--- src/rtl/uart_pkg.sv ---
// Shared UART definitions (line levels, frame width, FSM states), also used by the receive side.
package uart_pkg;

  localparam int unsigned DATA_W    = 8;
  localparam int unsigned BIT_IDX_W = 3;

  localparam logic LINE_START = 1'b0;
  localparam logic LINE_STOP  = 1'b1;

  typedef enum logic [2:0] {
    S_IDLE   = 3'd0,
    S_START  = 3'd1,
    S_DATA   = 3'd2,
    S_PARITY = 3'd3,
    S_STOP   = 3'd4
  } uart_state_e;

endpackage

--- src/rtl/uart_baud_tick.sv ---
// Bit-period timer: counts 0..B-1 (B = 2*CLK_PER_HALF_BIT) and flags the last cycle of each bit.
module uart_baud_tick #(
  parameter int unsigned CLK_PER_HALF_BIT = 5208
) (
  input  logic clk,
  input  logic rst,
  input  logic clear,
  output logic tick
);

  localparam int unsigned BIT_CYC = 2 * CLK_PER_HALF_BIT;
  localparam int unsigned CNT_W   = (BIT_CYC > 1) ? $clog2(BIT_CYC) : 1;
  localparam logic [CNT_W-1:0] CNT_LAST = CNT_W'(BIT_CYC - 1);

  logic [CNT_W-1:0] cnt_q, cnt_d;
  logic             tick_q, tick_d;

  // tick is registered from the next count so it is high exactly while cnt_q == B-1
  always_comb begin
    cnt_d = cnt_q + CNT_W'(1);
    if (clear || (cnt_q == CNT_LAST)) begin
      cnt_d = '0;
    end
    tick_d = (cnt_d == CNT_LAST);
  end

  always_ff @(posedge clk) begin
    if (rst) begin
      cnt_q  <= '0;
      tick_q <= 1'b0;
    end else begin
      cnt_q  <= cnt_d;
      tick_q <= tick_d;
    end
  end

  assign tick = tick_q;

endmodule

--- src/rtl/uart_tx.sv ---
// UART transmitter: start bit, 8 data bits LSB-first, optional even parity, STOP_BITS stop bits.
// Define UART_TX_PARITY_EN to insert the parity bit between data and stop.
module uart_tx
  import uart_pkg::*;
#(
  parameter int unsigned CLK_PER_HALF_BIT = 5208,
  parameter int unsigned STOP_BITS        = 1
) (
  input  logic              clk,
  input  logic              rst,
  input  logic [DATA_W-1:0] tx_data,
  input  logic              tx_valid,
  output logic              tx_ready,
  output logic              tx_done,
  output logic              txd
);

  if ((STOP_BITS != 1) && (STOP_BITS != 2)) begin : g_bad_stop_bits
    $error("uart_tx: STOP_BITS must be 1 or 2");
  end

  localparam logic [BIT_IDX_W-1:0] IDX_LAST  = BIT_IDX_W'(DATA_W - 1);
  localparam logic [BIT_IDX_W-1:0] STOP_LAST = BIT_IDX_W'(STOP_BITS - 1);

  uart_state_e           state_q, state_d;
  logic [DATA_W-1:0]     shreg_q, shreg_d;
  logic [BIT_IDX_W-1:0]  idx_q, idx_d;
  logic                  txd_q, txd_d;
  logic                  ready_q, ready_d;
  logic                  done_q, done_d;
  logic                  accept;
  logic                  bit_end;
`ifdef UART_TX_PARITY_EN
  logic                  parity_q, parity_d;
`endif

  assign accept = tx_valid & ready_q;

  uart_baud_tick #(
    .CLK_PER_HALF_BIT(CLK_PER_HALF_BIT)
  ) u_baud_tick (
    .clk  (clk),
    .rst  (rst),
    .clear(accept),
    .tick (bit_end)
  );

  // idx_q counts data bits in S_DATA and is reused to count stop bits in S_STOP
  always_comb begin
    state_d  = state_q;
    shreg_d  = shreg_q;
    idx_d    = idx_q;
    txd_d    = txd_q;
    done_d   = 1'b0;
`ifdef UART_TX_PARITY_EN
    parity_d = parity_q;
`endif
    unique case (state_q)
      S_IDLE: begin
        txd_d = LINE_STOP;
        if (accept) begin
          state_d  = S_START;
          shreg_d  = tx_data;
          idx_d    = '0;
          txd_d    = LINE_START;
`ifdef UART_TX_PARITY_EN
          parity_d = ^tx_data;
`endif
        end
      end
      S_START: begin
        if (bit_end) begin
          state_d = S_DATA;
          txd_d   = shreg_q[0];
        end
      end
      S_DATA: begin
        if (bit_end) begin
          if (idx_q == IDX_LAST) begin
            idx_d   = '0;
`ifdef UART_TX_PARITY_EN
            state_d = S_PARITY;
            txd_d   = parity_q;
`else
            state_d = S_STOP;
            txd_d   = LINE_STOP;
`endif
          end else begin
            shreg_d = shreg_q >> 1;
            txd_d   = shreg_q[1];
            idx_d   = idx_q + BIT_IDX_W'(1);
          end
        end
      end
`ifdef UART_TX_PARITY_EN
      S_PARITY: begin
        if (bit_end) begin
          state_d = S_STOP;
          txd_d   = LINE_STOP;
        end
      end
`endif
      S_STOP: begin
        if (bit_end) begin
          if (idx_q == STOP_LAST) begin
            state_d = S_IDLE;
            done_d  = 1'b1;
          end else begin
            idx_d = idx_q + BIT_IDX_W'(1);
          end
        end
      end
      default: begin
        state_d = S_IDLE;
        txd_d   = LINE_STOP;
      end
    endcase
    ready_d = (state_d == S_IDLE);
  end

  always_ff @(posedge clk) begin
    if (rst) begin
      state_q  <= S_IDLE;
      shreg_q  <= '0;
      idx_q    <= '0;
      txd_q    <= LINE_STOP;
      ready_q  <= 1'b1;
      done_q   <= 1'b0;
`ifdef UART_TX_PARITY_EN
      parity_q <= 1'b0;
`endif
    end else begin
      state_q  <= state_d;
      shreg_q  <= shreg_d;
      idx_q    <= idx_d;
      txd_q    <= txd_d;
      ready_q  <= ready_d;
      done_q   <= done_d;
`ifdef UART_TX_PARITY_EN
      parity_q <= parity_d;
`endif
    end
  end

  assign tx_ready = ready_q;
  assign tx_done  = done_q;
  assign txd      = txd_q;

endmodule

--- config.mk ---
export PLATFORM = ihp-sg13g2
export DESIGN_NAME = uart_tx
export DESIGN_NICKNAME = d
export VERILOG_FILES = /design/src/rtl/uart_pkg.sv /design/src/rtl/uart_baud_tick.sv /design/src/rtl/uart_tx.sv
export SDC_FILE = /design/constraint.sdc
export NUM_CORES = 1
export LEC_CHECK = 0
export BUFFER_PORTS_ARGS = -buffer_cell sg13g2_buf_2
export CAP_MARGIN = 20
export CORE_ASPECT_RATIO = 0.8
export CORE_MARGIN = 25
export CORE_UTILIZATION = 30
export CTS_CLUSTER_SIZE = 7
export DETAILED_ROUTE_END_ITERATION = 7
export GPL_TIMING_DRIVEN = 0
export SLEW_MARGIN = 20
export SYNTH_ARGS = -nofsm -noshare
export SYNTH_HDL_FRONTEND = slang
export SYNTH_SLANG_ARGS = --single-unit
--- constraint.sdc ---
create_clock -name clk -period 3.2 [get_ports clk]
set_input_delay 0.32 -clock clk [delete_from_list [all_inputs] [get_ports clk]]
set_output_delay 0.32 -clock clk [all_outputs]
set_load 0.02 [all_outputs]
==> results of run 1 <==
==> cell families (layout without fill, tap and decap cells) <==
family          Yosys count  after routing
flops                    32             32
buf+inv                  14             42
compound gates           25             25
other cells               1             32
simple gates            100            100
xor+xnor                 14             14
mux                       7              7
==> stage by stage <==
| step | cells | utilization | area (µm²) |
|---|---|---|---|
| floorplan | 224 | - | 3400 |
| CTS | 252 | 0.372 | 3690 |
| global placement | 236 | 0.353 | 3510 |
| finish | 252 | 0.372 | 3690 |
| global route | 252 | 0.372 | 3690 |
| detailed placement | 243 | 0.358 | 3560 |
==> metal layers <==
layer	wire length, µm	share of wire	GRT usage	vias up
Metal1	-	-	-	768
Metal2	2550	0.53	0.0713	586
Metal3	2200	0.46	0.0512	13
Metal4	40	0.0084	0	0
Metal5	0	0	0	-
==> critical path: cells and delay by family (launching register included) <==
kind / cells / cell delay [ns]
buffers and inverters: 4 / 0.52
and+or+nand+nor: 3 / 0.38
DFF: 1 / 0.17
AOI/OAI and AO/OA: 2 / 0.16
==> Yosys cell counts (5+ instances only) <==
| cell | number |
|---|---|
| nand4_1 | 5 |
| nand2_1 | 14 |
| mux2_1 | 7 |
| xor2_1 | 9 |
| o21ai_1 | 6 |
| nand2b_1 | 10 |
| dfrbpq_1 | 32 |
| nand3_1 | 6 |
| nor3_1 | 14 |
| inv_1 | 5 |
| a21oi_1 | 15 |
| xnor2_1 | 5 |
| nor2_1 | 27 |
==> power by group through the flow <==
| stage | registers (µW) | logic (µW) | clock network [µW] |
|---|---|---|---|
| after global routing | 563 | 59.4 | 225 |
| after detailed placement | 569 | 51.4 | 0 |
| final | 563 | 52.1 | 198 |
| after floorplan | 569 | 34.9 | 0 |
| after global placement | 569 | 49.6 | 0 |
| after CTS | 563 | 51.7 | 207 |
==> state kept, by name, indices dropped and copies added (netlist names) <==
name               count
idx_q                  3
shreg_q                8
state_q                3
tx_done                1
tx_ready               1
txd                    1
u_baud_tick.cnt_q     14
u_baud_tick.tick       1
==> cell type report <==
| type | count | area, µm² |
|---|---|---|
| Multi-Input combinational cell | 146 | 1460 |
| Sequential cell | 32 | 1570 |
| Fill cell | 650 | 6240 |
| Clock buffer | 9 | 131 |
| Timing Repair Buffer | 19 | 160 |
| Buffer | 9 | 111 |
| Tie cell | 32 | 232 |
| Inverter | 5 | 27.2 |
==> worst paths after layout <==
| path | from | end | slack (ns) | depth (start not counted) |
|---|---|---|---|---|
| hold / removal | shreg_q[2] | shreg_q[2] | 0.29 | 2 |
| setup reg to reg | state_q[1] | shreg_q[7] | 1.85 | 9 |
| setup / recovery | state_q[1] | shreg_q[7] | 1.85 | 9 |
| hold reg to reg | shreg_q[2] | shreg_q[2] | 0.29 | 2 |
==> cell usage in the layout (no fill, tap or decap), drive strengths merged, types with 6 or more instances in the layout <==
cell	n
dfrbpq	32
mux2	7
nor3	14
nand2b	10
nand2	15
xor2	9
o21ai	6
nor2	29
nand3	6
tiehi	32
buf	37
a21oi	15
==> flow_summary_export.csv, run 1 <==
group,metric,value,unit
run_status,status,"finished clean",
yosys,synth-simple-area-share,0.281,
yosys,yosysTopAreaCellShare,0.494,
timing,rsz0062_at_grt,"no",
final_layout,nNetsFinal,265,
clock_tree,cts_tree,"built",
setup_path,worstSetupPathType,"register to register",
clock_tree,cts_made_buffers,9,
setup_path,crit_slowest_cell,"nand3b_1",
timing,clock_skew,0.00547,ns
placed_design,dp_worst_setup_slack,1.88,ns
final_layout,n_antenna_cell,0,
clock_tree,clk_pin_slew_worst_paths,0.04,ns
setup_path,crit_chain,"buf_4 > buf_1 > nand3b_1 > o21ai_1 > buf_2 > nand2_2 > buf_1 > nand2b_1 > a21oi_1",
yosys,ys_ff_latch,32,
yosys,synthDistinctLibCells,31,
power,p_sw_frac,0.163,
clock_tree,clock_sinks,32,
timing,worst_pin_slew,0.335,ns
placed_design,port_buffers,12,
drt,detailedRoute.firstIterationViolations,59,
final_layout,drive_above_1_share,0.123,
global_route,grt_pass1_wl,7.83,mm
drt,viasPerCell,5.42,
timing,drv_fanout,0,
timing,setup_viol,0,
yosys,yosysWarnings,1,
yosys,synth_compound_area_frac,0.0760,
clock_tree,cts_hold_buf,0,
die,core,9930,µm²
die,start_util,0.320,
yosys,ys.flop_type,"dfrbpq_1",
timing,hold_viol,0,
worst_hold_path,hold_path.class,"register to register",
drt,ant_nets,0,
final_layout,area_growth,16.2,%
die,row_count,23,
setup_path,endpoint_kind,"register",
die,tapCellCount,0,
timing,post-route-period-util,0.423,
yosys,syn-instance-count,193,
drt,num_vias,1367,
job,max_cap_violations,0,
setup_path,cp.arrival,1.45,ns
yosys,synth_comb_area_leader,"simple AND/OR/NAND/NOR gates",
clock_tree,post_cts_resized,0,
power,report.power.total,813,µW
clock_tree,clkLatencyLatePin,0.23,ns
die,die_h,142,µm
power,power_switching,132,µW
power,ir_drop,0.00153,V
timing,maxSlewHeadroom,0.866,
power,p_clk_frac,0.244,
clock_tree,postCtsSetupBuffers,0,
drt,wire_per_inst,19.0,µm
power,power.leakage,0.401,µW
timing,setup_slack,1.85,ns
setup_path,worstPathMaxFanout,8,
power,p_comb_frac,0.064,
yosys,synth_largest_area_cell,"dfrbpq_1",
yosys,syn_area_per_cell,16.5,µm²
yosys,ys_top_cells_by_area,"dfrbpq_1, nor2_1, a21oi_1",
timing,tns,0,ns
timing,max_freq,738,MHz
timing,holdWs,0.294,ns
clock_tree,htree_levels,3,
drt,drc_errors,0,
global_route,antenna_found_initial,0,
setup_path,cp_common_cell,"buf_1",
clock_tree,clock_path_buffers,2,
placed_design,place.gp.congestion,0.443,
power,cellPowerDensity,220,nW/µm²
power,p_int,681,µW
yosys,synth_mux_area_frac,0.0400,
setup_path,slowest_delay,0.19,ns
die,die-area,23400,µm²
timing,final-max-slew-violation-count,0,
yosys,synth_seq_area_share,0.494,
yosys,synth-xor-area-share,0.0640,
placed_design,hpwl,3.54,mm
setup_path,cp.required,3.29,ns
drt,totalWireLength,4.79,mm
setup_path,critPathLaunchType,"register",
drt,drtPass1Iterations,4,
global_route,grt_pass1_vias,1412,
yosys,syn_area,3180,µm²
die,fp.dieW,165,µm
die,io_pins,14,
clock_tree,clock-root-buffer,"buf_4",
timing,min_period,1.35,ns
global_route,track_usage,0.0301,
global_route,grt.overflow.total,0,
power,seq_power_share,0.692,
global_route,grt_max_degree,9,
Note: power is estimated with default switching activity, not from simulation.
==> run 2: changes to the inputs <==
- ABC_AREA: unset -> 1
- clock period: 3.2 -> 1.2 ns (I/O delays scaled with it)
==> run 2 against run 1 <==
  * The run now ends with negative setup slack unresolved
  * First-iteration DRC count is 47% higher
  * Wire length up 15%
  * Non-clock buffer count up 25
==> flow_summary_export.csv, run 2 <==
group,metric,value,unit
final_layout,layout_commonest_cell,"buf_1",
setup_path,worstPathMaxFanout,4,
drt,viasPerCell,5.05,
setup_path,endpoint_kind,"register",
power,p_comb_frac,0.086,
drt,detailedRoute.firstIterationViolations,87,
die,core,9850,µm²
yosys,synth_common_cells,"nor2_1, nand2_1, dfrbpq_1, inv_1, a21oi_1",
die,fp.dieW,164,µm
setup_path,critPathLaunchType,"register",
drt,ant_nets,0,
final_layout,area_growth,29.5,%
job,max_cap_violations,0,
power,cellPowerDensity,574,nW/µm²
yosys,yosysWarnings,1,
final_layout,nNetsFinal,324,
final_layout,regMostFlops,"u_baud_tick.cnt_q",
timing,clock_skew,0.00396,ns
global_route,antenna_found_initial,0,
power,p_int,1920,µW
yosys,synthDistinctLibCells,25,
final_layout,n_antenna_cell,0,
clock_tree,clock_sinks,32,
setup_path,cp.required,1.31,ns
power,power_switching,400,µW
setup_path,crit_chain,"nand2_2 > nor2_2 > nand3_1 > nor2b_2 > nand4_1 > buf_4 > nor2_2 > nor2_2 > nor3_2 > buf_1 > and2_1",
clock_tree,htree_levels,3,
yosys,ys_ff_latch,32,
global_route,grt.overflow.total,0,
placed_design,hpwl,3.74,mm
die,die-area,23200,µm²
yosys,syn_area_per_cell,14.0,µm²
setup_path,cp.arrival,1.43,ns
timing,final-max-slew-violation-count,0,
clock_tree,clock-root-buffer,"buf_4",
power,seq_power_share,0.655,
timing,post-route-period-util,1.10,
global_route,grt_pass1_wl,8.65,mm
final_layout,mostFrequentLayoutCells,"buf_1, tiehi, nand2_1",
final_layout,drive_above_1_share,0.217,
power,ir_drop,0.00553,V
setup_path,crit_slowest_cell,"dfrbpq_2",
drt,drc_errors,0,
die,row_count,23,
yosys,yosysMostFrequentCell,"nor2_1",
setup_path,path_buf_inv,2,
yosys,synth_seq_area_share,0.502,
global_route,grt_max_degree,9,
yosys,syn_area,3120,µm²
yosys,ys_top_cells_by_area,"dfrbpq_1, nor2_1, nand2_1",
die,tapCellCount,0,
setup_path,worstSetupPathType,"register to register",
setup_path,cpLargestDelayFamily,"simple AND/OR/NAND/NOR gates",
die,start_util,0.317,
global_route,top_usage_layer,"Metal2",
clock_tree,clkLatencyLatePin,0.22,ns
final_layout,reg_top3,"u_baud_tick.cnt_q: 14 flops, shreg_q: 8 flops",
drt,num_vias,1605,
global_route,use_metal4,0,
yosys,syn-instance-count,223,
power,p_clk_frac,0.259,
power,power.leakage,0.375,µW
worst_hold_path,hold_path.class,"input pin to register",
run_status,violations,"negative setup slack",
timing,drv_fanout,0,
yosys,yosysTopAreaCellShare,0.502,
clock_tree,clk_pin_slew_worst_paths,0.04,ns
drt,totalWireLength,5.51,mm
timing,max_freq,758,MHz
timing,worst_pin_slew,0.203,ns
die,die_h,141,µm
clock_tree,cts_hold_buf,0,
final_layout,largest_reg_flops,14,
timing,holdWs,0.0825,ns
timing,min_period,1.32,ns
die,io_pins,14,
timing,setup_slack,-0.120,ns
global_route,track_usage,0.0334,
yosys,synth_largest_area_cell,"dfrbpq_1",
global_route,grt_pass1_vias,1623,
yosys,ys.flop_type,"dfrbpq_1",
timing,rsz0062_at_grt,"yes",
clock_tree,cts_tree,"built",
placed_design,place.gp.congestion,0.468,
timing,tns,-0.393,ns
drt,wire_per_inst,17.3,µm
power,p_sw_frac,0.172,
timing,hold_viol,0,
clock_tree,clock_path_buffers,2,
timing,setup_viol,5,
drt,drtPass1Iterations,4,
run_status,status,"finished with violations",
placed_design,port_buffers,12,
clock_tree,cts_made_buffers,9,
setup_path,slowest_delay,0.19,ns
global_route,use_metal2,0.0806,
setup_path,cp_common_cell,"nor2_2",
timing,maxSlewHeadroom,0.919,
global_route,metal3_usage,0.0557,
[run 2: path summary, 6_finish.rpt]
kind              slack, ns                    end            startpoint  cells after the start
setup / recovery      -0.12  u_baud_tick.cnt_q[11]  u_baud_tick.cnt_q[1]                     11
hold reg to reg        0.30             shreg_q[0]            shreg_q[0]                      2
hold / removal         0.08             state_q[1]                   rst                      2
setup reg to reg      -0.12  u_baud_tick.cnt_q[11]  u_baud_tick.cnt_q[1]                     11
[run 2: worst register-to-register path: cells and delay by family, from the launching register on]
family                 cells  stage delay (ns)
and+or+nand+nor            9             0.80
DFF                        1             0.19
buffers and inverters      2             0.21
[run 2: logic make-up after synthesis]
| logic type | Yosys count | synth area share |
|---|---|---|
| AO/OA/AOI/OAI | 29 | 0.0854 |
| XOR/XNOR | 2 | 0.00930 |
| buffers and inverters | 33 | 0.0616 |
| flip-flops | 32 | 0.502 |
| other | 1 | 0.00233 |
| AND/OR/NAND/NOR | 126 | 0.339 |
[run 2: cell type report]
class                           instances  area, µm²
Fill cell                             634       5810
Sequential cell                        32       1580
Multi-Input combinational cell        157       1440
Timing Repair Buffer                   49        414
Tie cell                               32        232
Clock buffer                           16        181
Inverter                               28        165
Buffer                                  4       30.8
[run 2: through the flow]
step,setup slack [ns],cells,power [µW],cell area [µm²],util
detailed placement,-0.325,270,1710,3490,0.355
global placement,-0.296,266,1700,3470,0.352
finish,-0.120,318,2320,4040,0.410
CTS,-0.0844,309,2320,3890,0.395
global route,-0.235,318,2420,4040,0.410
floorplan,-0.116,254,1650,3360,-
[run 2: power by group through the flow]
stage	combinational (µW)	sequential, µW	clock (µW)
CTS	179	1520	621
finish	199	1520	601
global placement	163	1540	0
floorplan	116	1540	0
detailed placement	168	1540	0
global route	226	1520	668
[run 2: layer usage]
metal	wire, µm	part of all wire
Metal2	2900	0.53
Metal3	2510	0.46
Metal4	102	0.019
Metal5	0	0
[run 2: repair_timing]
item | CTS | global route
pin swaps | 15 | 13
endpoints found under the setup margin | 19 | 21
setup buffers | 24 | 13
resized for setup | 11 | 24
==> run 3: changes to the inputs <==
--- a/config.mk
+++ b/config.mk
@@ -16,2 +16,3 @@
 export GPL_TIMING_DRIVEN = 0
+export PLACE_DENSITY = 0.47
 export SLEW_MARGIN = 20
==> constraint.sdc (replaced) <==
create_clock -name clk -period 1.2 [get_ports clk]
set_input_delay 0.24 -clock clk [delete_from_list [all_inputs] [get_ports clk]]
set_output_delay 0.24 -clock clk [all_outputs]
set_load 0.02 [all_outputs]
==> run 3 against run 2 <==
  * Critical path depth stayed put
  * Clock skew increased by 0.00066 ns
  * Highest routed layer unchanged
  * Clock-buffer cell count unchanged
  * The run still ends with negative setup slack unresolved
  * Critical path type unchanged
  * Total power is 1.2% higher
  * Final cell count decreased by 1.3%
  * Maximum frequency decreased by 0.88%
==> flow_summary_export.csv, run 3 (synthesized netlist as in run 2, its figures left out) <==
group,metric,value,unit
timing,max_freq,751,MHz
die,row_count,23,
timing,drv_fanout,0,
drt,wl_metal2,2.88,mm
global_route,grt_pass1_vias,1691,
setup_path,cp.arrival,1.44,ns
clock_tree,clkLatencyLatePin,0.23,ns
placed_design,dp.cells,270,
drt,drc_errors,0,
die,tapCellCount,0,
clock_tree,clk_pin_slew_worst_paths,0.04,ns
timing,final-max-slew-violation-count,0,
setup_path,cp_common_cell,"nand2_2",
setup_path,r2r_slack,-0.13,ns
drt,totalWireLength,5.79,mm
setup_path,endpoint_kind,"register",
worst_hold_path,hold_path.class,"input pin to register",
global_route,grt_max_degree,9,
setup_path,slowest_delay,0.19,ns
die,die-area,23200,µm²
placed_design,dp_worst_setup_slack,-0.327,ns
power,report.power.total,2350,µW
clock_tree,cts_hold_buf,0,
clock_tree,clock_sinks,32,
power,cellPowerDensity,588,nW/µm²
placed_design,port_buffers,12,
timing,setup_slack,-0.132,ns
placed_design,hpwl,4.11,mm
final_layout,mostFrequentLayoutCells,"buf_1, nand2_1, nor2_1, tiehi, dfrbpq_1",
drt,wl_metal3,2.85,mm
drt,viasPerCell,5.06,
job,max_cap_violations,0,
timing,min_period,1.33,ns
timing,setup_viol,4,
run_status,violations,"negative setup slack",
final_layout,largest_reg_flops,14,
die,fp.dieW,164,µm
drt,drtPass1Iterations,4,
setup_path,endpoint,"u_baud_tick.tick",
clock_tree,clock_path_buffers,2,
global_route,grt_pass1_wl,9.49,mm
die,die_h,141,µm
drt,detailedRoute.firstIterationViolations,68,
drt,wire_per_inst,18.5,µm
clock_tree,clock-root-buffer,"buf_4",
run_status,status,"finished with violations",
placed_design,place.gp.congestion,0.453,
setup_path,critPathLaunchType,"register",
clock_tree,cts_tree,"built",
die,core,9850,µm²
clock_tree,cts_made_buffers,9,
timing,hold_viol,0,
final_layout,finalNonFillerCells,314,
setup_path,cp.required,1.30,ns
final_layout,drive_above_1_share,0.194,
setup_path,timing.rr.start,"u_baud_tick.cnt_q[1]",
die,io_pins,14,
final_layout,n_antenna_cell,0,
timing,post-route-period-util,1.11,
final_layout,nNetsFinal,320,
setup_path,crit_slowest_cell,"dfrbpq_2",
setup_path,worstPathMaxFanout,4,
setup_path,r2r-end,"u_baud_tick.tick",
timing,holdWs,0.171,ns
global_route,track_usage,0.0378,
global_route,antenna_found_initial,0,
timing,clock_skew,0.00463,ns
final_layout,area_growth,28.0,%
timing,maxSlewHeadroom,0.925,
drt,dr_wl_metal4,67,µm
die,start_util,0.317,
setup_path,crit_chain,"nand2_2 > nor2_2 > nand3_1 > nor2b_2 > nand4_1 > buf_2 > nor3_2 > nand2_2 > nand2b_1 > nand2_2 > nor3_2",
global_route,grt.overflow.total,0,
timing,rsz0062_at_grt,"yes",
setup_path,critPathLaunch,"u_baud_tick.cnt_q[1]",
power,ir_drop,0.00656,V
clock_tree,htree_levels,3,
drt,ant_nets,0,
timing,worst_pin_slew,0.188,ns
final_layout,reg_top3,"u_baud_tick.cnt_q: 14 flops, shreg_q: 8 flops",
setup_path,rr_worst_depth,11,
drt,num_vias,1588,
setup_path,worstSetupPathType,"register to register",
power,power.leakage,0.379,µW
final_layout,regMostFlops,"u_baud_tick.cnt_q",
[run 3: cell count changes in the layout (fill, tap and decap cells not counted), sizes merged]
cell / previous run / this run
buf: 69 / 65
[run 3: area by class of cell]
type	instances	area, µm²
fillers	637	5860
flip-flops and latches	32	1580
multi-input cells	157	1410
repair buffers	46	405
tie cells	32	232
clock buffers	16	181
inverters	28	167
plain buffers	3	23.6
[run 3: worst max-delay path: cells and delay by family (launching register included)]
| family | cells | cell delay [ns] |
|---|---|---|
| AND/OR/NAND/NOR | 10 | 0.90 |
| buffers and inverters | 1 | 0.12 |
| flip-flops | 1 | 0.19 |
[run 3: where the power goes]
group	total, µW	internal [µW]	switching (µW)
Clock	630	340	290
Combinational	198	78.8	120
Sequential	1520	1500	17.6
[run 3: worst min path at each step]
stage	startpoint	to	slack [ns]	cells past startpoint
global route	tx_data[7]	shreg_q[7]	0.18	3
floorplan	u_baud_tick.cnt_q[0]	u_baud_tick.cnt_q[0]	0.25	1
CTS	rst	u_baud_tick.cnt_q[10]	0.18	2
global placement	u_baud_tick.cnt_q[0]	u_baud_tick.cnt_q[0]	0.27	1
detailed placement	u_baud_tick.cnt_q[0]	u_baud_tick.cnt_q[0]	0.27	1
finish	rst	u_baud_tick.cnt_q[10]	0.17	2
[run 3: timing repair]
item / 4_1_cts / 5_1_grt
setup buffers: 28 / 6
endpoints found under the setup margin: 22 / 23
pin swaps: 11 / 8
gates resized for setup: 13 / 18
[run 3: per-stage QoR]
stage / utilization / TNS (ns) / cell area [µm²]
2_1_floorplan: - / -0.349 / 3360
3_3_place_gp: 0.352 / -3.27 / 3470
3_5_place_dp: 0.355 / -3.86 / 3490
4_1_cts: 0.398 / -0.298 / 3920
5_1_grt: 0.405 / -0.874 / 3990
6_report: 0.405 / -0.403 / 3990
[run 3: per-layer routing]
metal	global-route usage	part of all wire
Metal4	0	0.012
Metal2	0.0861	0.50
Metal3	0.0670	0.49
Metal5	0	0
